[config.mk]
export PLATFORM = ihp-sg13g2
export DESIGN_NAME = ram8_arbiter_flat
export DESIGN_NICKNAME = d
export VERILOG_FILES = /design/src/rtl/ram8_arbiter_if.sv /design/src/rtl/ram8_arbiter.sv /design/src/flat_wrapper.sv
export SDC_FILE = /design/constraint.sdc
export NUM_CORES = 1
export LEC_CHECK = 0
export CORE_ASPECT_RATIO = 1.1
export CORE_MARGIN = 22
export CORE_UTILIZATION = 40
export CTS_CLUSTER_DIAMETER = 200
export DETAILED_ROUTE_END_ITERATION = 8
export DONT_BUFFER_PORTS = 1
export PLACE_DENSITY = 0.54
export SETUP_SLACK_MARGIN = 0.3
export SLEW_MARGIN = 10
export SYNTH_ARGS = -nofsm -noshare
export SYNTH_HDL_FRONTEND = slang
export SYNTH_SLANG_ARGS = --single-unit
[constraint.sdc]
create_clock -name clk -period 2.3 [get_ports clk]
set_input_delay 0.23 -clock clk [delete_from_list [all_inputs] [get_ports clk]]
set_output_delay 0.23 -clock clk [all_outputs]
set_load 0.01 [all_outputs]
[src/rtl/ram8_arbiter_if.sv]
`default_nettype none
// ============================================================================
//  Module      : ram8_arbiter_if
//  Description : Bundle of the two requester ports (A and B), the RAM-side
//                signals and the busy flag of ram8_arbiter.
//                slave  : arbiter view (requests in, grants/read data out,
//                         drives the RAM, receives ram_out)
//                master : environment view (requesters plus the RAM model)
//  Ports       : a_req/a_we/a_addr/a_wdata   -> port A request
//                a_gnt/a_rvalid/a_rdata      <- port A response
//                b_*                         same meaning for port B
//                ram_in/ram_address/ram_load <- RAM write side
//                ram_out                     -> RAM read data
//                busy                        <- clear sequence active
//  Revision    : 1.0 - initial release
// ============================================================================
interface ram8_arbiter_if;
    logic        a_req;
    logic        a_we;
    logic [2:0]  a_addr;
    logic [15:0] a_wdata;
    logic        a_gnt;
    logic        a_rvalid;
    logic [15:0] a_rdata;

    logic        b_req;
    logic        b_we;
    logic [2:0]  b_addr;
    logic [15:0] b_wdata;
    logic        b_gnt;
    logic        b_rvalid;
    logic [15:0] b_rdata;

    logic [15:0] ram_in;
    logic [2:0]  ram_address;
    logic        ram_load;
    logic [15:0] ram_out;

    logic        busy;

    modport slave (
        input  a_req, a_we, a_addr, a_wdata,
        input  b_req, b_we, b_addr, b_wdata,
        input  ram_out,
        output a_gnt, a_rvalid, a_rdata,
        output b_gnt, b_rvalid, b_rdata,
        output ram_in, ram_address, ram_load,
        output busy
    );

    modport master (
        output a_req, a_we, a_addr, a_wdata,
        output b_req, b_we, b_addr, b_wdata,
        output ram_out,
        input  a_gnt, a_rvalid, a_rdata,
        input  b_gnt, b_rvalid, b_rdata,
        input  ram_in, ram_address, ram_load,
        input  busy
    );
endinterface
`default_nettype wire

[src/rtl/ram8_arbiter.sv]
`default_nettype none
// ============================================================================
//  Module      : ram8_arbiter
//  Description : Two-port round-robin arbiter in front of an 8 x 16-bit RAM
//                with combinational read. After reset it optionally zeroes
//                all eight words (INIT_CLEAR=1) before serving requests.
//                One transfer per cycle; read data is registered per port.
//  Ports       : clk    - single clock, rising edge
//                rst_n  - asynchronous active-low reset
//                bus    - ram8_arbiter_if.slave (requester ports A/B,
//                         RAM interface, busy)
//  Revision    : 1.0 - initial release
// ============================================================================
module ram8_arbiter #(
    parameter bit INIT_CLEAR = 1'b1
) (
    input  logic          clk,
    input  logic          rst_n,
    ram8_arbiter_if.slave bus
);

    // IDLE is the state held while rst_n is low; it makes every output zero
    // and lets the first edge after release choose between INIT and RUN.
    localparam logic [1:0] c_ST_IDLE  = 2'd0;
    localparam logic [1:0] c_ST_INIT  = 2'd1;
    localparam logic [1:0] c_ST_RUN   = 2'd2;

    localparam logic       c_PTR_A    = 1'b0;
    localparam logic       c_PTR_B    = 1'b1;
    localparam logic [2:0] c_CNT_LAST = 3'd7;

    logic [1:0]  r_state;
    logic [1:0]  w_state_nxt;
    logic [2:0]  r_cnt;
    logic        r_ptr;

    logic        r_a_rvalid;
    logic        r_b_rvalid;
    logic [15:0] r_a_rdata;
    logic [15:0] r_b_rdata;

    logic        w_gnt_a;
    logic        w_gnt_b;
    logic        w_busy;
    logic        w_ram_load;
    logic [2:0]  w_ram_address;
    logic [15:0] w_ram_in;

    // ------------------------------------------------------------------
    // State register
    // ------------------------------------------------------------------
    always_ff @(posedge clk or negedge rst_n) begin
        if (!rst_n) begin
            r_state <= c_ST_IDLE;
        end else begin
            r_state <= w_state_nxt;
        end
    end

    // ------------------------------------------------------------------
    // Next-state logic
    // ------------------------------------------------------------------
    always_comb begin
        w_state_nxt = r_state;
        case (r_state)
            c_ST_IDLE: w_state_nxt = INIT_CLEAR ? c_ST_INIT : c_ST_RUN;
            c_ST_INIT: begin
                if (r_cnt == c_CNT_LAST) begin
                    w_state_nxt = c_ST_RUN;
                end
            end
            c_ST_RUN:  w_state_nxt = c_ST_RUN;
            default:   w_state_nxt = c_ST_IDLE;
        endcase
    end

    // ------------------------------------------------------------------
    // Output logic: grant decision and RAM-side multiplexing
    // ------------------------------------------------------------------
    always_comb begin
        w_gnt_a       = 1'b0;
        w_gnt_b       = 1'b0;
        w_busy        = 1'b0;
        w_ram_load    = 1'b0;
        w_ram_address = 3'd0;
        w_ram_in      = 16'd0;
        case (r_state)
            c_ST_INIT: begin
                w_busy        = 1'b1;
                w_ram_load    = 1'b1;
                w_ram_address = r_cnt;
            end
            c_ST_RUN: begin
                // A lone requester always wins; on contention ptr decides.
                w_gnt_a = bus.a_req & (~bus.b_req | (r_ptr == c_PTR_A));
                w_gnt_b = bus.b_req & (~bus.a_req | (r_ptr == c_PTR_B));
                if (w_gnt_a) begin
                    w_ram_address = bus.a_addr;
                    w_ram_in      = bus.a_wdata;
                    w_ram_load    = bus.a_we;
                end else if (w_gnt_b) begin
                    w_ram_address = bus.b_addr;
                    w_ram_in      = bus.b_wdata;
                    w_ram_load    = bus.b_we;
                end
            end
            default: ;
        endcase
    end

    // ------------------------------------------------------------------
    // Clear counter, round-robin pointer and per-port read registers
    // ------------------------------------------------------------------
    always_ff @(posedge clk or negedge rst_n) begin
        if (!rst_n) begin
            r_cnt      <= 3'd0;
            r_ptr      <= c_PTR_A;
            r_a_rvalid <= 1'b0;
            r_b_rvalid <= 1'b0;
            r_a_rdata  <= 16'd0;
            r_b_rdata  <= 16'd0;
        end else begin
            // Counter only advances in INIT; it leaves INIT exactly as it
            // wraps 7->0, so it is back at zero for any later clear.
            r_cnt <= (r_state == c_ST_INIT) ? r_cnt + 3'd1 : 3'd0;

            if (w_gnt_a) begin
                r_ptr <= c_PTR_B;
            end else if (w_gnt_b) begin
                r_ptr <= c_PTR_A;
            end

            r_a_rvalid <= w_gnt_a & ~bus.a_we;
            r_b_rvalid <= w_gnt_b & ~bus.b_we;

            if (w_gnt_a & ~bus.a_we) begin
                r_a_rdata <= bus.ram_out;
            end
            if (w_gnt_b & ~bus.b_we) begin
                r_b_rdata <= bus.ram_out;
            end
        end
    end

    assign bus.a_gnt       = w_gnt_a;
    assign bus.b_gnt       = w_gnt_b;
    assign bus.a_rvalid    = r_a_rvalid;
    assign bus.b_rvalid    = r_b_rvalid;
    assign bus.a_rdata     = r_a_rdata;
    assign bus.b_rdata     = r_b_rdata;
    assign bus.ram_in      = w_ram_in;
    assign bus.ram_address = w_ram_address;
    assign bus.ram_load    = w_ram_load;
    assign bus.busy        = w_busy;

endmodule
`default_nettype wire
[src/flat_wrapper.sv]
// flat-port wrapper written by rule: the top's interface ports become plain ports
module ram8_arbiter_flat 
#(
    parameter bit INIT_CLEAR = 1'b1
)
  (clk, rst_n, bus_a_req, bus_a_we, bus_a_addr, bus_a_wdata, bus_b_req, bus_b_we, bus_b_addr, bus_b_wdata, bus_ram_out, bus_a_gnt, bus_a_rvalid, bus_a_rdata, bus_b_gnt, bus_b_rvalid, bus_b_rdata, bus_ram_in, bus_ram_address, bus_ram_load, bus_busy);
  ram8_arbiter_if bus_i ();
  input  logic clk;
  input  logic rst_n;
  input wire logic [$bits(bus_i.a_req)-1:0] bus_a_req;
  input wire logic [$bits(bus_i.a_we)-1:0] bus_a_we;
  input wire logic [$bits(bus_i.a_addr)-1:0] bus_a_addr;
  input wire logic [$bits(bus_i.a_wdata)-1:0] bus_a_wdata;
  input wire logic [$bits(bus_i.b_req)-1:0] bus_b_req;
  input wire logic [$bits(bus_i.b_we)-1:0] bus_b_we;
  input wire logic [$bits(bus_i.b_addr)-1:0] bus_b_addr;
  input wire logic [$bits(bus_i.b_wdata)-1:0] bus_b_wdata;
  input wire logic [$bits(bus_i.ram_out)-1:0] bus_ram_out;
  output wire logic [$bits(bus_i.a_gnt)-1:0] bus_a_gnt;
  output wire logic [$bits(bus_i.a_rvalid)-1:0] bus_a_rvalid;
  output wire logic [$bits(bus_i.a_rdata)-1:0] bus_a_rdata;
  output wire logic [$bits(bus_i.b_gnt)-1:0] bus_b_gnt;
  output wire logic [$bits(bus_i.b_rvalid)-1:0] bus_b_rvalid;
  output wire logic [$bits(bus_i.b_rdata)-1:0] bus_b_rdata;
  output wire logic [$bits(bus_i.ram_in)-1:0] bus_ram_in;
  output wire logic [$bits(bus_i.ram_address)-1:0] bus_ram_address;
  output wire logic [$bits(bus_i.ram_load)-1:0] bus_ram_load;
  output wire logic [$bits(bus_i.busy)-1:0] bus_busy;
  assign bus_i.a_req = bus_a_req;
  assign bus_i.a_we = bus_a_we;
  assign bus_i.a_addr = bus_a_addr;
  assign bus_i.a_wdata = bus_a_wdata;
  assign bus_i.b_req = bus_b_req;
  assign bus_i.b_we = bus_b_we;
  assign bus_i.b_addr = bus_b_addr;
  assign bus_i.b_wdata = bus_b_wdata;
  assign bus_i.ram_out = bus_ram_out;
  assign bus_a_gnt = bus_i.a_gnt;
  assign bus_a_rvalid = bus_i.a_rvalid;
  assign bus_a_rdata = bus_i.a_rdata;
  assign bus_b_gnt = bus_i.b_gnt;
  assign bus_b_rvalid = bus_i.b_rvalid;
  assign bus_b_rdata = bus_i.b_rdata;
  assign bus_ram_in = bus_i.ram_in;
  assign bus_ram_address = bus_i.ram_address;
  assign bus_ram_load = bus_i.ram_load;
  assign bus_busy = bus_i.busy;
  ram8_arbiter #(.INIT_CLEAR(INIT_CLEAR)) u_core (.clk(clk), .rst_n(rst_n), .bus(bus_i));
endmodule
==> results.cfg, run 1 <==
[yosys]
mappedNetlistNets = 234
synth_simple_gate_area_share_pct = 13.6
synth_area_per_cell_um2 = 20.0
synth_cell_types = 20
ys_ff_latch = 40
post_synthesis_compound_gate_area_fraction_pct = 4.44
seq_area_frac_synth_pct = 56.4
synth_mux_area_share_pct = 16.7
largest_family_of_logic_cells_by_synthesized_area = multiplexers
yosys_warnings = 1
synth.cell_area_mm2 = 0.00348
post_synth_inst_count = 174
yosys.area_share.xor_xnor_pct = 0.835

[cts]
cts.clk_slew.worst_paths_ns = 0.04
cts_setup_buffers = 0
tritoncts = done
maximum_buffer_depth_of_the_clock_tree = 2
cts_repair_resize_count = 0
clock_sinks = 40
root_buffer = buf_4
post_cts_hold_buffer_count = 0
clock_latency_ns = 0.22
tritoncts.num_buffers = 9
h-tree-depth = 3

[power_and_ir_drop]
cellLeakagePower_nw = 320
seqPwrFrac_pct = 72.9
comb_power_share_pct = 9.0
fin_total_pwr_w = 0.00159
power_frac_clock_pct = 18.1
power_switching_share_pct = 18.2
pwr_density_cell_mw_per_mm2 = 448
internal_power_w = 0.00130
net-switching-power_w = 0.000288
ir_drop_uv = 2390

[setup_path]
timing.critical_path.mode_cell = buf_1
worstSetupPathType = flop to primary output
timing.critical_path.from_type = flop
critPathArrivalTime_ns = 1.34
critical_path_buf_inv_count = 3
highest_delay_cell_along_the_critical_path = dfrbpq_1
critPathRequiredTime_ns = 2.07
crit_chain = nor2b_2 -> buf_1 -> buf_1 -> buf_1 -> nand4_1 -> o21ai_1
critPathCaptureType = primary output
critPathTopFamily = buffers and inverters
worst-path-max-fanout = 8
max_stage_delay_ns = 0.20

[cells_and_area]
mostFrequentLayoutCell = dfrbpq_1
layout-area-overhead-vs-synth_pct = 1.98
most_frequent_cells_in_the_layout = dfrbpq_1 (40), mux2_1 (32), nand4_1 (26)
insertedDiodeCount = 0
net_count_of_the_finished_layout = 245
finish.instance_area_mm2 = 0.00355
final_cells = 183
layout-drive-gt1-share_pct = 5.46

[sta]
timing.final.max_slew_violations = 0
timing.final.ws_setup_ns = 0.727
pins_over_their_fanout_limit = 0
final.setup_skew_ns = 0.00499
timing_hold_violations_final = 0
fin_crit_sh_pct = 68.4
worst-slew-pin-transition_ns = 0.466
min_period_ns = 1.57
fmax_ghz = 0.636
unrepaired_setup_endpoints_after_global_routing = no
worst_slew_margin_rel_pct = 81.4
finalSetupViolations = 0
final.setup.tns_ns = 0

[floorplanning]
initial_core_util_pct = 41.4
taps_inserted = 0
io_pins = 117
core_area_mm2 = 0.00839
die-height_um = 142
fp-row-count = 25
die_area_mm2 = 0.0188
die_width_um = 133

[global_route]
grt_use_total_pct = 5.78
grt_max_degree = 41
number_of_antenna_violations_at_the_first_check_in_global_routing = 0
grt_pass1_wl_um = 11400
vias_in_the_first_global_route = 1389
grt_overflow = 0

[placed_design]
post-place-ws_ns = 0.829
port_buffers = 0
detailedPlacementHpwl_um = 6620
globalplace.congestion = 0.699
placed_area_mm2 = 0.00341
placedCellCount = 174

[job]
maxCapViolations = 0

[detailed_routing]
routed_wl_um = 7990
drtPass1Iterations = 4
starting_drt_drc_count = 103
detailroute.via_count = 1321
post-route-drc-count = 0
routed_wire_length_per_instance_um = 43.6
route.antenna.remaining_nets = 0
viasPerCell = 7.22

[min_path]
worst_hold_path_type = input pin to async pin

[run_status]
outcome = finished, final reports clean
stage by stage:
step,utilization [%],hold slack [ns]
floorplan,-,0.235
finish,42.2,0.110
global placement,40.7,0.243
detailed placement,40.7,0.257
global route,42.2,0.114
CTS,42.2,0.118
layout make-up:
| cell class | instances | area (um2) |
|---|---|---|
| clock buffer | 9 | 131 |
| fill | 498 | 4850 |
| inverter | 23 | 125 |
| multi-input combinational | 98 | 1240 |
| sequential | 40 | 1960 |
| timing repair buffer | 13 | 94.3 |
power by group through the flow:
stage / Combinational, W / Sequential [W] / Clock (W)
final: 0.000143 / 0.00116 / 0.000288
after global routing: 0.000157 / 0.00117 / 0.000319
after CTS: 0.000143 / 0.00116 / 0.000297
after detailed placement: 0.000142 / 0.00117 / 0
after global placement: 0.000136 / 0.00117 / 0
after floorplan: 0.000126 / 0.00114 / 0
path summary, 6_finish.rpt:
kind,to,from,cells after the start,slack (ns)
max in group asynchronous,u_core.bus.a_rdata[14],rst_n,0,2.15
min,u_core.r_state[0],rst_n,0,0.11
min in group clk,u_core.bus.a_rdata[0],bus_ram_out[0],1,0.13
min reg2reg,u_core.r_state[0],u_core.r_state[1],1,0.27
max,bus_ram_in[2],u_core.r_state[1],6,0.73
max reg2reg,u_core.bus.a_rdata[5],u_core.r_state[1],5,0.84
metal layers:
| layer | wire (um) | part of all wire, % | track usage (%) |
|---|---|---|---|
| Metal5 | 0 | 0 | 0 |
| Metal2 | 3450 | 43 | 12.3 |
| Metal3 | 4430 | 55 | 10.9 |
| Metal4 | 112 | 1.4 | 0 |
cell families after synthesis:
kind of cell | after synthesis
flip-flops | 40
multiplexers | 32
buffers and inverters | 36
XOR/XNOR | 2
AO/OA/AOI/OAI | 17
AND/OR/NAND/NOR | 47
synthesized netlist by cell type:
library cell  number  area (um2)
buf_4              1        14.5
o21ai_1           17         154
or2_1              1        9.07
buf_1              6        43.5
nand3_1            5        45.4
dfrbpq_1          40        1960
nor2b_2            1        12.7
xnor2_1            2        29.0
buf_8              3        70.8
and4_1             1        14.5
mux2_1            32         581
nor2b_1            1        9.07
nand4_1           26         283
nand2b_1           2        18.1
inv_1             23         125
nand2_1            5        36.3
nor3_1             1        9.07
nor2_1             3        21.8
buf_2              3        27.2
and3_1             1        12.7
state kept, by name, indices dropped and copies added, names as in the netlist:
signal               count
u_core.bus.a_rdata      16
u_core.bus.a_rvalid      1
u_core.bus.b_rdata      16
u_core.bus.b_rvalid      1
u_core.r_cnt             3
u_core.r_ptr             1
u_core.r_state           2
Power figures use the tool's default switching activity.
==> inputs of run 2 (changes only) <==
Clock period 2.3 ns to 1.6 ns, I/O delays scaled along.
==> run 2 against run 1 <==
Net effect:
- critical path depth stayed put
- utilization is 1.3 points higher
- sequential share of layout area is 1.6 points lower
- global-route usage is 0.12 points higher
- design area is 3.1% higher
- first-iteration DRC count is 24% lower
- critical path type unchanged
==> results.cfg, run 2 (same netlist as run 1, synthesis figures left out) <==
[run_status]
outcome = finished, final reports clean

[sta]
pins_over_their_fanout_limit = 0
worst_slew_margin_rel_pct = 90.4
worst-slew-pin-transition_ns = 0.241
final.setup_skew_ns = 0.00528
finalSetupViolations = 0
unrepaired_setup_endpoints_after_global_routing = yes
timing.final.max_slew_violations = 0
fmax_ghz = 0.776
min_period_ns = 1.29
timing_hold_violations_final = 0
fin_crit_sh_pct = 80.5
final.setup.tns_ns = 0
timing.final.ws_setup_ns = 0.312

[setup_path]
regToRegStartpoint = u_core.r_state[1]
worstSetupPathType = flop to primary output
max_stage_delay_ns = 0.19
critical_path_buf_inv_count = 3
critPathCaptureType = primary output
worst-path-max-fanout = 6
highest_delay_cell_along_the_critical_path = dfrbpq_2
crit_chain = nor2b_2 -> buf_8 -> nand3_1 -> buf_1 -> buf_2 -> o21ai_1
critPathTopFamily = buffers and inverters
ff2ff_setup_slack_ns = 0.41
critPathArrivalTime_ns = 1.13
start_point_of_the_critical_path = u_core.r_state[1]
critPathRequiredTime_ns = 1.44
timing.critical_path.from_type = flop

[cts]
h-tree-depth = 3
tritoncts.num_buffers = 9
clock_sinks = 40
maximum_buffer_depth_of_the_clock_tree = 2
cts.clk_slew.worst_paths_ns = 0.04
clock_latency_ns = 0.22
root_buffer = buf_4
post_cts_hold_buffer_count = 0
tritoncts = done

[global_route]
number_of_antenna_violations_at_the_first_check_in_global_routing = 0
grt_pass1_wl_um = 11500
grt_max_degree = 41
vias_in_the_first_global_route = 1403
grt_use_total_pct = 5.91
grt_overflow = 0

[placed_design]
placedCellCount = 175
globalplace.congestion = 0.680
port_buffers = 0
post-place-ws_ns = 0.338
detailedPlacementHpwl_um = 6710

[job]
maxCapViolations = 0

[cells_and_area]
filler_cell_count = 492
fin_util_pct = 43.5
net_count_of_the_finished_layout = 253
insertedDiodeCount = 0
most_frequent_cells_in_the_layout = dfrbpq_1 (39), mux2_1 (32), nand4_1 (26)
layout-drive-gt1-share_pct = 9.95
mostFrequentLayoutCell = dfrbpq_1
layout-area-overhead-vs-synth_pct = 5.11
final_cells = 191

[floorplanning]
fp-row-count = 25
die_width_um = 133
taps_inserted = 0
die-height_um = 142
initial_core_util_pct = 41.4
core_area_mm2 = 0.00839
io_pins = 117
die_area_mm2 = 0.0188

[detailed_routing]
drtPass1Iterations = 4
routed_wl_um = 8170
detailroute.via_count = 1338
starting_drt_drc_count = 78
route.antenna.remaining_nets = 0
viasPerCell = 7.01
routed_wire_length_per_instance_um = 42.8
post-route-drc-count = 0

[min_path]
worst_hold_path_type = input pin to async pin

[power_and_ir_drop]
ir_drop_uv = 3130
pwr_density_cell_mw_per_mm2 = 627
cellLeakagePower_nw = 316
-- run 2: cell count changes in the layout (fill, tap and decap cells not counted) --
cell / change
buf_2: +5
buf_4: +1
buf_8: +2
dfrbpq_1: -1
dfrbpq_2: +1
-- run 2: per-layer routing --
layer   track usage, %  part of all wire, %  vias to the layer above  wire length (um)
Metal1               -                    -                      674                 -
Metal2            13.4                   44                      614              3580
Metal3            10.5                   53                       48              4310
Metal4           0.126                  2.9                        2               239
Metal5               0                 0.56                        -                46
-- run 2: cell type report --
class | count | area, um2 | share of cell area [%]
clock buffer | 9 | 131 | 3.57
sequential | 40 | 1960 | 53.7
timing repair buffer | 21 | 201 | 5.51
inverter | 23 | 125 | 3.43
multi-input combinational | 98 | 1240 | 33.8
-- run 2: power by group --
part / internal (W) / total [W] / switching, W
sequential: 0.00155 / 0.00167 / 0.000118
clock: 0.000206 / 0.000415 / 0.000209
combinational: 0.000118 / 0.000210 / 0.0000915
total: 0.00187 / 0.00229 / 0.000418
-- run 2: path summary, 6_finish.rpt --
| path | endpoint | cells after the start |
|---|---|---|
| min in group clk | u_core.bus.b_rdata[10] | 1 |
| hold / removal | u_core.r_cnt[1] | 0 |
| max in group asynchronous | u_core.bus.b_rdata[3] | 0 |
| setup / recovery | bus_ram_in[5] | 6 |
| hold reg to reg | u_core.r_state[0] | 1 |
| setup reg to reg | u_core.bus.b_rdata[14] | 5 |
-- run 2: what timing repair did --
action                                  4_1_cts  5_1_grt
setup buffers                                 4        3
pin swaps                                     3        5
resized for setup                             7        6
endpoints found under the setup margin       21       19
-- run 2: metrics by stage --
stage               power [W]  cell area, um2  hold slack, ns
floorplan             0.00182            3480           0.235
global placement      0.00188            3420           0.244
detailed placement    0.00189            3420           0.250
CTS                   0.00231            3610          0.0524
global route          0.00237            3650          0.0394
finish                0.00229            3650          0.0371
==> inputs of run 3 (changes only) <==
Clock period 1.6 ns to 1.2 ns, I/O delays scaled along.
==> run 3 against run 2 <==
Net effect:
- the flow now finishes with violations (hold timing, setup timing)
- clock-buffer cell count unchanged
- register-to-register slack worse by 0.32 ns
- power up 36%
- critical path depth up 1
- clock power up 31%
- via count up 7.0%
- utilization up 6.6 points
- sequential share of layout area down 7.0 points
==> results.cfg, run 3 (same netlist as run 1, synthesis figures left out) <==
[sta]
fin_crit_sh_pct = 100
timing.final.ws_setup_ns = -0.00124
unrepaired_setup_endpoints_after_global_routing = yes
min_period_ns = 1.20
pins_over_their_fanout_limit = 0
final.setup_skew_ns = 0.00467
fmax_ghz = 0.832
worst_slew_margin_rel_pct = 91.9
timing.final.max_slew_violations = 0
worst-slew-pin-transition_ns = 0.204
finalSetupViolations = 1
final.setup.tns_ns = -0.00124
timing_hold_violations_final = 1
hold_slack_final_ns = -0.00188

[power_and_ir_drop]
pwr_density_cell_mw_per_mm2 = 744
cellLeakagePower_nw = 294
ir_drop_uv = 3530

[cts]
tritoncts.num_buffers = 9
maximum_buffer_depth_of_the_clock_tree = 2
h-tree-depth = 3
clock_latency_ns = 0.22
clock_sinks = 40
tritoncts = done
cts.clk_slew.worst_paths_ns = 0.04
root_buffer = buf_4

[detailed_routing]
route.antenna.remaining_nets = 0
routed_wl_um = 8570
starting_drt_drc_count = 101
detail_route.wirelength.metal2_um = 4140
metal3RoutedLength_um = 4160
routed_wire_length_per_instance_um = 39.8
wl_metal4_um = 265
drtPass1Iterations = 4
detailroute.via_count = 1431
viasPerCell = 6.66
post-route-drc-count = 0

[cells_and_area]
layout-area-overhead-vs-synth_pct = 20.9
layout-drive-gt1-share_pct = 18.1
insertedDiodeCount = 0
final_cells = 215
most_frequent_cells_in_the_layout = dfrbpq_1 (39), mux2_1 (32), nand4_1 (26)
fin_util_pct = 50.1
mostFrequentLayoutCell = dfrbpq_1
net_count_of_the_finished_layout = 277
filler_cell_count = 460

[floorplanning]
die-height_um = 142
die_width_um = 133
io_pins = 117
die_area_mm2 = 0.0188
initial_core_util_pct = 41.4
core_area_mm2 = 0.00839
fp-row-count = 25
taps_inserted = 0

[placed_design]
detailedPlacementHpwl_um = 6730
post-place-ws_ns = 0.102
globalplace.congestion = 0.686
placedCellCount = 176
port_buffers = 0

[setup_path]
timing.critical_path.from_type = flop
worstSetupPathType = flop to primary output
critPathArrivalTime_ns = 1.08
critPathCaptureType = primary output
worst-path-max-fanout = 3
critPathRequiredTime_ns = 1.08

[global_route]
grt_max_degree = 41
vias_in_the_first_global_route = 1378
grt_overflow = 0
grt_pass1_wl_um = 11700
number_of_antenna_violations_at_the_first_check_in_global_routing = 0
grt_use_total_pct = 6.04

[job]
maxCapViolations = 0

[run_status]
outcome = finished, violations left
violations = hold timing, setup timing

[min_path]
worst_hold_path_type = input pin to async pin
-- run 3: final timing paths --
path	end	slack, ns	cells past startpoint	from
min in group clk	u_core.bus.b_rdata[1]	0.02	1	bus_ram_out[1]
worst min register to register	u_core.r_state[0]	0.32	2	u_core.r_state[1]
worst max register to register	u_core.bus.b_rdata[8]	0.09	6	u_core.r_state[1]
worst min-delay path	u_core.r_state[0]	-0.002	0	rst_n
max in group asynchronous	u_core.r_ptr	0.73	1	rst_n
worst max-delay path	bus_a_gnt	-0.001	7	u_core.r_state[1]
-- run 3: area by class of cell --
class	count	area, um2	share of cell area [%]
timing repair buffer	45	735	17.5
sequential	40	1960	46.7
clock buffer	9	131	3.11
multi-input combinational	98	1240	29.6
inverter	23	134	3.19
-- run 3: timing repair --
item | 4_1_cts | 5_1_grt
hold buffers | 2 | 7
gates resized for setup | 26 | 13
cloned | 0 | 0
pin swaps | 22 | 9
setup endpoints to repair | 57 | 57
setup buffers | 15 | 6
hold endpoints to repair | 1 | 10
-- run 3: routing by layer --
| metal | share of wire (%) | GRT usage (%) | vias up |
|---|---|---|---|
| Metal2 | 48 | 14.6 | 654 |
| Metal3 | 49 | 10.1 | 56 |
| Metal4 | 3.1 | 0 | 0 |
| Metal5 | 0 | 0 | - |
| Metal1 | - | - | 721 |
-- run 3: per-stage QoR --
step	total power, W	cell area, um2
final	0.00313	4200
after global routing	0.00324	4200
after CTS	0.00311	3920
after detailed placement	0.00253	3470
after global placement	0.00252	3470
after floorplan	0.00244	3530
-- run 3: where the power goes --
part / total [W] / switching, W / internal, W
combinational: 0.000357 / 0.000138 / 0.000219
sequential: 0.00222 / 0.000159 / 0.00207
clock: 0.000545 / 0.000271 / 0.000274
total: 0.00313 / 0.000567 / 0.00256
-- run 3: critical path, stage by stage (launching register included) --
cell	delay, ns
dfrbpq_1	0.18
nor2b_2	0.14
nand3_1	0.16
buf_1	0.11
buf_1	0.07
buf_1	0.07
buf_1	0.07
inv_2	0.04
